## config.mk

```make
export PLATFORM = ihp-sg13g2
export DESIGN_NAME = layer_sequencer
export DESIGN_NICKNAME = d
export VERILOG_FILES = /design/src/rtl/layer_sequencer.sv
export SDC_FILE = /design/constraint.sdc
export NUM_CORES = 1
export LEC_CHECK = 0
export BUFFER_PORTS_ARGS = -buffer_cell sg13g2_buf_2
export CAP_MARGIN = 10
export CORE_ASPECT_RATIO = 0.9
export CORE_UTILIZATION = 51
export DETAILED_ROUTE_END_ITERATION = 8
export MAX_ROUTING_LAYER = Metal4
export PLACE_DENSITY = 0.75
export RECOVER_POWER = 25
export SETUP_SLACK_MARGIN = 0.2
export SKIP_CTS_REPAIR_TIMING = 1
export SLEW_MARGIN = 20
export SYNTH_ARGS = -nofsm -noshare
export SYNTH_HDL_FRONTEND = slang
export SYNTH_SLANG_ARGS = --single-unit
```

## constraint.sdc

```tcl
create_clock -name clk -period 1.6 [get_ports clk]
set_input_delay 0.16 -clock clk [delete_from_list [all_inputs] [get_ports clk]]
set_output_delay 0.16 -clock clk [all_outputs]
set_load 0.05 [all_outputs]
```

## src/rtl/layer_sequencer.sv

```systemverilog
// Inference scheduler: runs the layer engines strictly in index order, one at a time, and muxes
// the shared weight-ROM address from whichever engine is running.
module layer_sequencer #(
   parameter int unsigned NUM_LAYERS = 3,
   parameter int unsigned ROM_AW     = 11,
   parameter int unsigned TIMEOUT    = 200000,
   parameter int unsigned LW         = 2
) (
   input  logic                           clk,
   input  logic                           iRst_n,
   input  logic                           start,
   input  logic [NUM_LAYERS-1:0]          layer_done,
   input  logic [NUM_LAYERS*ROM_AW-1:0]   layer_addr,
   output logic [NUM_LAYERS-1:0]          layer_ena,
   output logic [NUM_LAYERS-1:0]          layer_rst_n,
   output logic [ROM_AW-1:0]              addr_to_rom,
   output logic [LW-1:0]                  active_layer,
   output logic                           busy,
   output logic                           done,
   output logic                           timeout_err,
   output logic [LW-1:0]                  err_layer,
   output logic [31:0]                    cycle_count
);

   typedef enum logic [2:0] {StIdle, StArm, StRun, StFinish, StError} state_e;

   state_e                  state_q, state_d;
   logic [LW-1:0]           layer_q, layer_d;
   logic [31:0]             wdog_q, wdog_d;
   logic [NUM_LAYERS-1:0]   ena_q, ena_d;
   logic [NUM_LAYERS-1:0]   rst_n_q, rst_n_d;
   logic                    busy_q, busy_d;
   logic                    done_q, done_d;
   logic                    terr_q, terr_d;
   logic [LW-1:0]           err_layer_q, err_layer_d;
   logic [31:0]             cycle_count_q, cycle_count_d;

   logic                    sel_done;
   logic [ROM_AW-1:0]       sel_addr;
   logic                    last_layer;
   logic                    wdog_expired;

   // Only the active engine's done flag and address are ever looked at.
   always_comb begin
      sel_done = 1'b0;
      sel_addr = '0;
      for (int k = 0; k < int'(NUM_LAYERS); k++) begin
         if (layer_q == LW'(k)) begin
            sel_done = layer_done[k];
            sel_addr = layer_addr[k*ROM_AW +: ROM_AW];
         end
      end
   end

   assign last_layer   = (layer_q == LW'(NUM_LAYERS - 1));
   assign wdog_expired = (TIMEOUT != 0) && (wdog_q == 32'(TIMEOUT - 1));

   always_comb begin
      state_d       = state_q;
      layer_d       = layer_q;
      wdog_d        = wdog_q;
      err_layer_d   = err_layer_q;
      cycle_count_d = cycle_count_q;

      unique case (state_q)
         StIdle, StFinish, StError: begin
            if (start) begin
               state_d       = StArm;
               layer_d       = '0;
               err_layer_d   = '0;
               cycle_count_d = '0;
            end
         end
         StArm: begin
            state_d = StRun;
            wdog_d  = '0;
         end
         StRun: begin
            wdog_d = wdog_q + 32'd1;
            // A done arriving on the expiry cycle still counts as success.
            if (sel_done) begin
               if (last_layer) begin
                  state_d = StFinish;
               end else begin
                  state_d = StArm;
                  layer_d = layer_q + LW'(1);
               end
            end else if (wdog_expired) begin
               state_d     = StError;
               err_layer_d = layer_q;
            end
         end
         default: state_d = StIdle;
      endcase

      if ((state_q == StArm || state_q == StRun) && (cycle_count_q != 32'hFFFF_FFFF)) begin
         cycle_count_d = cycle_count_q + 32'd1;
      end

      // Engine controls are registered from the next state so they line up with it.
      ena_d   = '0;
      rst_n_d = '1;
      for (int k = 0; k < int'(NUM_LAYERS); k++) begin
         if (layer_d == LW'(k)) begin
            if (state_d == StArm) begin
               ena_d[k]   = 1'b1;
               rst_n_d[k] = 1'b0;
            end else if (state_d == StRun) begin
               ena_d[k] = 1'b1;
            end
         end
      end
      busy_d = (state_d == StArm) || (state_d == StRun);
      done_d = (state_d == StFinish);
      terr_d = (state_d == StError);
   end

   always_ff @(posedge clk) begin
      if (!iRst_n) begin
         state_q       <= StIdle;
         layer_q       <= '0;
         wdog_q        <= '0;
         ena_q         <= '0;
         rst_n_q       <= '1;
         busy_q        <= 1'b0;
         done_q        <= 1'b0;
         terr_q        <= 1'b0;
         err_layer_q   <= '0;
         cycle_count_q <= '0;
      end else begin
         state_q       <= state_d;
         layer_q       <= layer_d;
         wdog_q        <= wdog_d;
         ena_q         <= ena_d;
         rst_n_q       <= rst_n_d;
         busy_q        <= busy_d;
         done_q        <= done_d;
         terr_q        <= terr_d;
         err_layer_q   <= err_layer_d;
         cycle_count_q <= cycle_count_d;
      end
   end

   assign layer_ena    = ena_q;
   assign layer_rst_n  = rst_n_q;
   assign addr_to_rom  = (state_q == StRun) ? sel_addr : '0;
   assign active_layer = layer_q;
   assign busy         = busy_q;
   assign done         = done_q;
   assign timeout_err  = terr_q;
   assign err_layer    = err_layer_q;
   assign cycle_count  = cycle_count_q;

   ena_onehot_a: assert property (@(posedge clk) $onehot0(ena_q));

endmodule

```

* Word-level counts from Yosys, hierarchy flattened
Index checks and enable logic that the tools add are counted.
** Word-level totals
- Flip-flop bits (word level) :: 80
- Latch bits :: 0
- Bits in writable memories :: 0
- Bits in read-only memories :: 0
- Input bits :: 39
- Word-level logic and storage cells :: 77
- Memories :: 0
** Cells by class
- $add $sub $neg :: 3
- Multiply operators :: 0
- Divide/modulo/power cells :: 0
- Magnitude comparators :: 0
- Equal/unequal tests :: 17
- Shift operators :: 0
- Muxes and demuxes :: 27
- Bitwise operators :: 0
- Reductions and logical operators :: 16
** Operators by type and width (count)
- 32-bit 2-to-1 mux :: 3
- 32-bit by 1-bit adder with 32-bit output (second input constant) :: 2
- 32-bit case mux with 2 select lines :: 1
- 11-bit 2-to-1 mux :: 4
- 32-bit by 18-bit == test with 1-bit output (second input constant) :: 1
- 32-bit != test (second input constant) :: 1
- 2-bit 2-to-1 mux :: 7
- 3-bit by 2-bit == test with 1-bit output (second input constant) :: 4
- 3-bit 2-to-1 mux :: 3
- 3-bit case mux with 3 select lines :: 1
- 2-bit case mux with 2 select lines :: 2
- 2-bit AND reduction :: 4
- 2-bit nonzero test :: 4
- 3-bit by 1-bit == test with 1-bit output (second input constant) :: 2
- 3-bit == test (second input constant) :: 2
- 1-bit 2-to-1 mux :: 6
- 2-bit != test (second input constant) :: 3
- 2-bit by 1-bit == test with 1-bit output (second input constant) :: 2
- 2-bit == test (second input constant) :: 2
- 2-bit zero test :: 2
- 4-bit AND reduction :: 1
- 3-bit zero test :: 1
- 3-bit OR reduction :: 1
- 2-bit by 1-bit adder with 2-bit output (second input constant) :: 1
- 2 further kinds :: 3

* Longest topological paths before layout
Gate-level depths: netlist of the first run.
- Depth in word-level cells :: 9
- Depth in mapped cells :: 10
- Mapped depth without buffers :: 6

* Least setup slack after synthesis of the first run
OpenSTA, ideal clock, no wires.
- Kind :: register to register
- Start point :: register cycle_count_q[1] (netlist: cycle_count[1])
- End point :: register cycle_count_q[31] (netlist: cycle_count[31])
- Library setup time :: 0.125 ns
- Arrival time :: 1.511 ns
- Data required time :: 1.475 ns
- Setup slack :: -0.036 ns
- Cell stages (with the launch flop) :: 8
- Clock period less this slack :: 1.636 ns
- Path through :: dfrbpq_1 -> and4_1 -> buf_8 -> nand4_1 -> nor4_2 -> nand4_1 -> or3_1 -> a21oi_2
** On the way
- Cells in the longest elaborated chain, start to end :: 4
- Elaborated cells between the ends (all ways) :: 7
- Classes of those cells :: 1 x add/sub; 1 x eq/ne; 1 x mux; 4 x reduce/logical
** RTL lines
- from (decl) :: RTL line 36 : logic [31:0] cycle_count_q, cycle_count_d;
- from (signal assigned) :: RTL line 140 : cycle_count_q <= cycle_count_d;
- branches (longest 4 deep; another with 32-bit by 1-bit adder with 32-bit output)
Several ways; the timed one is not identified.
A chain may end at the register's enable or synchronous reset.

* Worst setup path after layout of the first run
- Start point :: register cycle_count_q[10] (netlist: cycle_count[10])
- End point :: register cycle_count_q[11] (netlist: cycle_count[11])
The elaborated chain is that of the path after synthesis.

==> results of run 1 <==
==> cell type report <==
cell class / count / area (um^2)
flip-flops and latches: 79 / 3930
inverters: 17 / 92.5
clock inverters: 1 / 5.44
multi-input cells: 435 / 4490
fillers: 804 / 4970
clock buffers: 31 / 494
repair buffers: 204 / 1930
tie cells: 79 / 573
==> final timing paths <==
kind / startpoint / endpoint / slack [ps] / depth (start not counted)
worst min-delay path: iRst_n / wdog_q[1] / 40 / 2
worst max register to register: cycle_count[10] / cycle_count[11] / 140 / 8
worst max-delay path: cycle_count[10] / cycle_count[11] / 140 / 8
worst min register to register: err_layer[1] / err_layer[1] / 310 / 2
==> layout by cell type, fill, tap and decap left out, drive strengths merged <==
cell type,synthesis,layout
buf,42,235
tiehi,1,79
dfrbpq,79,79
o21ai,61,61
nand2,59,59
nor2,56,56
a21oi,34,34
nand3,29,29
nand4,25,25
a21o,25,25
nor3,22,22
inv,17,18
a22oi,18,18
mux2,17,17
nor4,17,17
nand2b,14,14
and2,13,13
nor2b,11,11
and4,9,9
and3,6,6
xor2,5,5
xnor2,5,5
or2,3,3
nand3b,2,2
or3,2,2
or4,2,2
==> kinds of logic (layout without fill, tap and decap cells) <==
| family | Yosys count | count (layout) | synth area share, % |
|---|---|---|---|
| mux | 17 | 17 | 3.59 |
| simple gates | 270 | 270 | 28.6 |
| xor+xnor | 10 | 10 | 1.69 |
| buf+inv | 59 | 253 | 5.02 |
| flops | 79 | 79 | 45.0 |
| other cells | 1 | 79 | 0.0844 |
| compound gates | 138 | 138 | 16.0 |
==> stage by stage <==
stage          instance area, um^2  hold slack, ps  power, mW  utilization [%]
6_report                     11500            37.2       4.56             69.8
5_1_grt                      11500            23.0       4.72             69.8
4_1_cts                      10700            28.1       4.52             65.1
3_5_place_dp                 10200             305       3.11             62.1
3_3_place_gp                 10200             295       3.10             62.1
2_1_floorplan                 9310             283       2.99                -
==> power groups by stage <==
stage | clock, mW | sequential (mW) | combinational, mW
2_1_floorplan | 0 | 2.76 | 0.236
3_3_place_gp | 0 | 2.73 | 0.365
3_5_place_dp | 0 | 2.73 | 0.373
4_1_cts | 1.44 | 2.70 | 0.375
5_1_grt | 1.52 | 2.70 | 0.493
6_report | 1.40 | 2.70 | 0.451
==> registers in the layout, summed over array words and instances, names as in the netlist <==
register / cells
layer_ena: 3
active_layer: 2
wdog_q: 32
busy: 1
layer_rst_n: 3
state_q: 3
done: 1
cycle_count: 32
err_layer: 2
==> per-layer routing <==
layer | global-route usage (%) | up-vias | part of all wire, %
Metal1 | - | 2553 | -
Metal2 | 22.6 | 2208 | 52
Metal3 | 14.3 | 164 | 44
Metal4 | 0.102 | 0 | 4.3
Metal5 | - | - | 0
==> results_dict.tcl, run 1 <==
set metrics [dict create \
    violations "fanout limit" \
    p_leak_nw 379 \
    maxCapViolCount 0 \
    grt_max_degree 17 \
    clk_latency_ps 340 \
    die-height_um 158 \
    ys.flop_type "dfrbpq_1" \
    hold_class "input port to register" \
    drt-metal2-wl_mm 10.1 \
    pwr-share-clk_pct 30.8 \
    yosysUniqueCellTypes 33 \
    nNetsFinal 872 \
    start_kind "register" \
    cts_buffer_depth 2 \
    path_delay_family "simple AND/OR/NAND/NOR gates" \
    status "finished with violations" \
    dieArea_mm2 0.0272 \
    yosysMostFrequentCell "dfrbpq_1" \
    p_comb_share_pct 9.9 \
    synth_area_leader_cell "dfrbpq_1" \
    synth_common_cells "79 x dfrbpq_1, 61 x o21ai_1, 58 x nand2_1" \
    critical_path_peak_fanout 8 \
    antenna_cells 0 \
    ys_seq_elements 79 \
    core_area_mm2 0.0165 \
    peakVddDrop_v 0.00663 \
    critPathMaxStageDelay_ps 210 \
    tapCellCount 0 \
    slew_violations 0 \
    drive_above_1_share_pct 22.5 \
    dp_cells 765 \
    slew_headroom_pct 89.8 \
    pre_cts_ws_ps 99.5 \
    cts_sinks 79 \
    vias 4925 \
    fmax_mhz 683 \
    grt_pass1_vias 4652 \
    powerDensity_mw_per_mm2 396 \
    fin_skew_ps 6.71 \
    postRouteAntennaNets 0 \
    gp_congestion 0.635 \
    yosysTopAreaCellShare_pct 45.0 \
    setup_viol 0 \
    ioPinCount 95 \
    worst_slew_pin_slew_ps 255 \
    hold_violations 0 \
    antenna_found_initial 0 \
    vias_per_cell 5.82 \
    wl_metal3_mm 8.52 \
    crit_required_ps 1820 \
    synth_top_cells_by_area "dfrbpq_1 45%, o21ai_1 6.4%, nand2_1 4.9%, nor2_1 4.6%, a21o_1 3.7%" \
    path_cells "and4_2, nand4_1, or3_1, o21ai_1, buf_8, buf_8, a21o_1, a21o_1" \
    clk_pin_slew_ps 30 \
    syn_area_mm2 0.00860 \
    critPathKind "register to register" \
    yosysSeqAreaShare_pct 45.0 \
    wl_mm 19.5 \
    drtPass1Iterations 5 \
    fp.dieW_um 172 \
    cts_root_buffer "buf_4" \
    synth_cells 574 \
    worst-path-buf-inv 2 \
    grt_first_pass_wirelength_mm 28.8 \
    avgSynthCellArea_um2 15.0 \
    hpwl_mm 14.1 \
    wl_per_cell_um 23.0 \
    grt_usage_pct 12.5 \
    dr_wl_metal4_um 841 \
    tritoncts "done" \
    drt_iter0_markers 334 \
    setup_slack_ps 137 \
    period_share_pct 91.4 \
    row_count 32 \
    p_int_mw 3.73 \
    start_util_pct 52.2 \
    p_sw_share_pct 18.1 \
    min_period_ps 1460 \
    finalSetupTns_ps 0 \
    endpoint_kind "register" \
    grt_overflow 0 \
    rsz0062_at_grt "yes" \
    fin_cells 846 \
    htree_levels 4 \
    cts_buffers 17 \
    cp.arrival_ps 1680 \
    fanout_violations 1 \
    numPortBuffers 94 \
    syn_to_final_growth_pct 33.9 \
    seqPwrFrac_pct 59.3 \
    critPathSlowestCell "and4_2" \
    synth_warnings 1 \
    drc 0 \
    p_switching_uw 827 \
]
No activity file was read; power rests on OpenSTA's default activity.
==> run 2: changes to the inputs <==
--- a/config.mk
+++ b/config.mk
@@ -11,8 +11,8 @@
 export CORE_UTILIZATION = 51
 export DETAILED_ROUTE_END_ITERATION = 8
 export MAX_ROUTING_LAYER = Metal4
-export PLACE_DENSITY = 0.75
-export RECOVER_POWER = 25
+export PLACE_DENSITY = 0.84
+export RECOVER_POWER = 50
 export SETUP_SLACK_MARGIN = 0.2
 export SKIP_CTS_REPAIR_TIMING = 1
 export SLEW_MARGIN = 20
==> run 2 against run 1 <==
  * The run still ends with fanout limit unresolved
  * First-iteration DRC count grew 27%
  * Critical path depth is the same
  * Non-clock buffer count shrank 1
==> results_dict.tcl, run 2 (synthesis results as in run 1) <==
set metrics [dict create \
    grt_pass1_vias 4593 \
    violations "fanout limit" \
    grt_max_degree 17 \
    row_count 32 \
    crit_required_ps 1820 \
    hold_start "iRst_n" \
    syn_to_final_growth_pct 32.3 \
    die-height_um 158 \
    final_common_cell "buf_1" \
    wl_mm 19.9 \
    antenna_cells 0 \
    endpoint_kind "register" \
    postRouteAntennaNets 0 \
    fmax_mhz 641 \
    fin_cells 845 \
    slew_violations 0 \
    hold_depth 3 \
    drive_above_1_share_pct 18.6 \
    setup_viol 0 \
    drt_iter0_markers 424 \
    grt_first_pass_wirelength_mm 28.5 \
    fin_skew_ps 8.10 \
    num-fill-cells 804 \
    timing.rr.end "cycle_count[11]" \
    tapCellCount 0 \
    min_to "cycle_count[27]" \
    antenna_found_initial 0 \
    period_share_pct 97.5 \
    gp_congestion 0.641 \
    worst_slew_pin_slew_ps 420 \
    dieArea_mm2 0.0272 \
    powerDensity_mw_per_mm2 401 \
    r2r-start "cycle_count[0]" \
    grt_usage_pct 12.4 \
    layout_common_cells "144 x buf_1, 79 x tiehi, 61 x o21ai_1" \
    vias 5143 \
    vias_per_cell 6.09 \
    maxCapViolCount 0 \
    drc 0 \
    critPathKind "register to register" \
    core_area_mm2 0.0165 \
    start_util_pct 52.2 \
    dp_cells 766 \
    slew_headroom_pct 83.2 \
    peakVddDrop_v 0.00505 \
    nNetsFinal 871 \
    finalSetupTns_ps 0 \
    clk_pin_slew_ps 40 \
    critical_path_peak_fanout 8 \
    tritoncts "done" \
    cts_buffers 17 \
    drtPass1Iterations 5 \
    ioPinCount 95 \
    cts_root_buffer "buf_4" \
    p_leak_nw 385 \
    hold_class "input port to register" \
    wl_per_cell_um 23.5 \
    cts_buffer_depth 2 \
    htree_levels 4 \
    start_kind "register" \
    hpwl_mm 14.2 \
    rsz0062_at_grt "yes" \
    fp.dieW_um 172 \
    hold_violations 0 \
    reg2reg_slack_ps 40 \
    cts_sinks 79 \
    numPortBuffers 94 \
    fanout_violations 1 \
    min_period_ps 1560 \
    rr_worst_depth 8 \
    clk_latency_ps 340 \
    grt_overflow 0 \
    status "finished with violations" \
    cp.arrival_ps 1780 \
]
## run 2: metal layers
metal | global-route usage [%] | part of all wire, % | routed length (um) | vias up
Metal1 | - | - | - | 2550
Metal2 | 23.7 | 52 | 10300 | 2343
Metal3 | 13.3 | 42 | 8300 | 250
Metal4 | 0.0509 | 6.5 | 1300 | 0
Metal5 | - | 0 | 0 | -
## run 2: report_power, final
group,switching [mW],internal [mW],total (mW)
combinational,0.268,0.169,0.437
sequential,0.0105,2.69,2.70
clock,0.569,0.854,1.42
## run 2: worst max path at each step
| stage | cells after the start | start | to | slack (ps) |
|---|---|---|---|---|
| global placement | 8 | cycle_count[0] | cycle_count[11] | 130 |
| finish | 8 | cycle_count[0] | cycle_count[11] | 40 |
| floorplan | 7 | cycle_count[0] | cycle_count[30] | 110 |
| global route | 8 | cycle_count[0] | cycle_count[13] | -50 |
| CTS | 6 | active_layer[1] | addr_to_rom[8] | -60 |
| detailed placement | 8 | cycle_count[0] | cycle_count[11] | 40 |
## run 2: final cells by class
cell class | instances | area (um^2) | share of cell area, %
Clock inverter | 1 | 5.44 | 0.0478
Sequential cell | 79 | 3920 | 34.5
Tie cell | 79 | 573 | 5.04
Inverter | 17 | 92.5 | 0.813
Clock buffer | 31 | 494 | 4.34
Multi-Input combinational cell | 435 | 4430 | 38.9
Timing Repair Buffer | 203 | 1870 | 16.4
## run 2: through the flow
stage / utilization [%] / hold slack, ps / instance area, um^2 / setup WS [ps] / total power [mW]
after global placement: 62.2 / 296 / 10300 / 133 / 3.09
after detailed placement: 62.2 / 300 / 10300 / 38.4 / 3.11
after CTS: 65.2 / 38.7 / 10800 / -55.9 / 4.51
after floorplan: - / 283 / 9310 / 107 / 2.99
final: 69.0 / 55.0 / 11400 / 39.9 / 4.56
after global routing: 69.0 / 45.3 / 11400 / -47.7 / 4.70
## run 2: worst max-delay path: stages, from the launching register on
cell and delay, ps:
dfrbpq_2 210, and4_2 220, nand4_1 210, or3_1 200, o21ai_1 150, buf_4 180
buf_8 100, a21o_1 80, a21o_1 100
==> run 3: changes to the inputs <==
--- a/config.mk
+++ b/config.mk
@@ -9,6 +9,7 @@
 export CAP_MARGIN = 10
 export CORE_ASPECT_RATIO = 0.9
 export CORE_UTILIZATION = 51
+export CTS_BUF_LIST = sg13g2_buf_8
 export DETAILED_ROUTE_END_ITERATION = 8
 export MAX_ROUTING_LAYER = Metal4
 export PLACE_DENSITY = 0.84
==> run 3 against run 2 <==
  * The flow still finishes with violations (fanout limit)
  * Wire length down 3.1%
  * Global-route usage about the same
  * Largest power group unchanged
  * Cell area down 1.1%
  * Flip-flop and latch count unchanged
  * Largest cell class unchanged
  * Hold slack better by 110 ps
  * Critical endpoint unchanged
  * Critical path depth unchanged
==> results_dict.tcl, run 3 (synthesis results as in run 1) <==
set metrics [dict create \
    antenna_cells 0 \
    p_comb_share_pct 9.5 \
    setup_viol 0 \
    start_kind "register" \
    maxCapViolCount 0 \
    cts_sinks 79 \
    core_area_mm2 0.0165 \
    timing.rr.end "cycle_count[11]" \
    finalSetupTns_ps 0 \
    nNetsFinal 867 \
    fin_skew_ps 6.57 \
    min_period_ps 1530 \
    p_switching_uw 837 \
    clk_latency_ps 230 \
    htree_levels 4 \
    grt_max_degree 17 \
    ioPinCount 95 \
    worst_slew_pin_slew_ps 298 \
    min_to "cycle_count[27]" \
    vias 5107 \
    layout_common_cells "130 x buf_1, 79 x tiehi, 61 x o21ai_1" \
    crit_required_ps 1710 \
    numPortBuffers 94 \
    syn_to_final_growth_pct 30.8 \
    drive_above_1_share_pct 18.4 \
    period_share_pct 95.9 \
    postRouteAntennaNets 0 \
    pwr-share-clk_pct 30.3 \
    rr_worst_depth 8 \
    slew_headroom_pct 88.1 \
    start_util_pct 52.2 \
    tapCellCount 0 \
    status "finished with violations" \
    dieArea_mm2 0.0272 \
    cp.arrival_ps 1650 \
    final_common_cell "buf_1" \
    peakVddDrop_v 0.00543 \
    hold_class "input port to register" \
    grt_first_pass_wirelength_mm 28.5 \
    finalPower_mw 4.50 \
    slew_violations 0 \
    reg2reg_slack_ps 70 \
    p_int_mw 3.66 \
    drtPass1Iterations 4 \
    cts_buffers 17 \
    hold_depth 3 \
    grt_pass1_vias 4588 \
    p_leak_nw 390 \
    drc 0 \
    die-height_um 158 \
    hold_violations 0 \
    seqPwrFrac_pct 60.2 \
    hold_start "iRst_n" \
    row_count 32 \
    violations "fanout limit" \
    antenna_found_initial 0 \
    cts_root_buffer "buf_8" \
    grt_usage_pct 12.4 \
    clk_pin_slew_ps 30 \
    wl_per_cell_um 22.9 \
    endpoint_kind "register" \
    fanout_violations 1 \
    wl_mm 19.3 \
    cts_buffer_depth 2 \
    rsz0062_at_grt "yes" \
    critical_path_peak_fanout 8 \
    drt_iter0_markers 448 \
    fp.dieW_um 172 \
    gp_congestion 0.641 \
    fmax_mhz 652 \
    tritoncts "done" \
    powerDensity_mw_per_mm2 400 \
    hpwl_mm 14.2 \
    critPathKind "register to register" \
    r2r-start "cycle_count[0]" \
    grt_overflow 0 \
    vias_per_cell 6.07 \
    p_sw_share_pct 18.6 \
]
[run 3: cell types whose count changed in the layout (fill, tap and decap cells not counted), moves of 2 or more]
cell / delta
buf_8: -6
buf_1: -14
inv_1: +14
buf_2: +2
[run 3: per-stage QoR]
step	utilization, %	setup slack, ps	hold WS [ps]	std cells	area, um^2
2_1_floorplan	-	107	283	652	9310
3_3_place_gp	62.2	133	296	766	10300
3_5_place_dp	62.2	38.4	300	766	10300
4_1_cts	65.1	23.5	149	798	10700
5_1_grt	68.2	-57.4	166	841	11300
6_report	68.2	65.2	165	841	11300
[run 3: critical path: stages (launching register included)]
cell and delay (ps):
dfrbpq_2 200, and4_2 220, nand4_1 190, or3_1 200, o21ai_1 150, buf_4 180
buf_8 100, a21o_1 80, a21o_1 100
[run 3: routing by layer]
| layer | routed length, um | global-route usage, % |
|---|---|---|
| Metal2 | 9840 | 23.7 |
| Metal5 | 0 | - |
| Metal4 | 1260 | 0.0509 |
| Metal3 | 8190 | 13.3 |
[run 3: power groups by stage]
| stage | Sequential (mW) | Combinational, mW | Clock, mW |
|---|---|---|---|
| after floorplan | 2.76 | 0.236 | 0 |
| after global placement | 2.73 | 0.363 | 0 |
| after detailed placement | 2.73 | 0.376 | 0 |
| after CTS | 2.71 | 0.377 | 1.38 |
| after global routing | 2.71 | 0.465 | 1.47 |
| final | 2.71 | 0.428 | 1.36 |
[run 3: how the worst max path moves through the flow]
stage | end | slack (ps) | cells past startpoint | start
final | cycle_count[11] | 70 | 8 | cycle_count[0]
after global routing | cycle_count[13] | -60 | 8 | cycle_count[0]
after CTS | cycle_count[11] | 20 | 8 | cycle_count[0]
after detailed placement | cycle_count[11] | 40 | 8 | cycle_count[0]
after global placement | cycle_count[11] | 130 | 8 | cycle_count[0]
after floorplan | cycle_count[30] | 110 | 7 | cycle_count[0]
[run 3: layout make-up]
type / count / area [um^2]
timing repair buffer: 199 / 1730
multi-input combinational: 435 / 4440
inverter: 17 / 92.5
tie: 79 / 573
clock inverter: 15 / 81.6
fill: 808 / 5240
sequential: 79 / 3930
clock buffer: 17 / 401
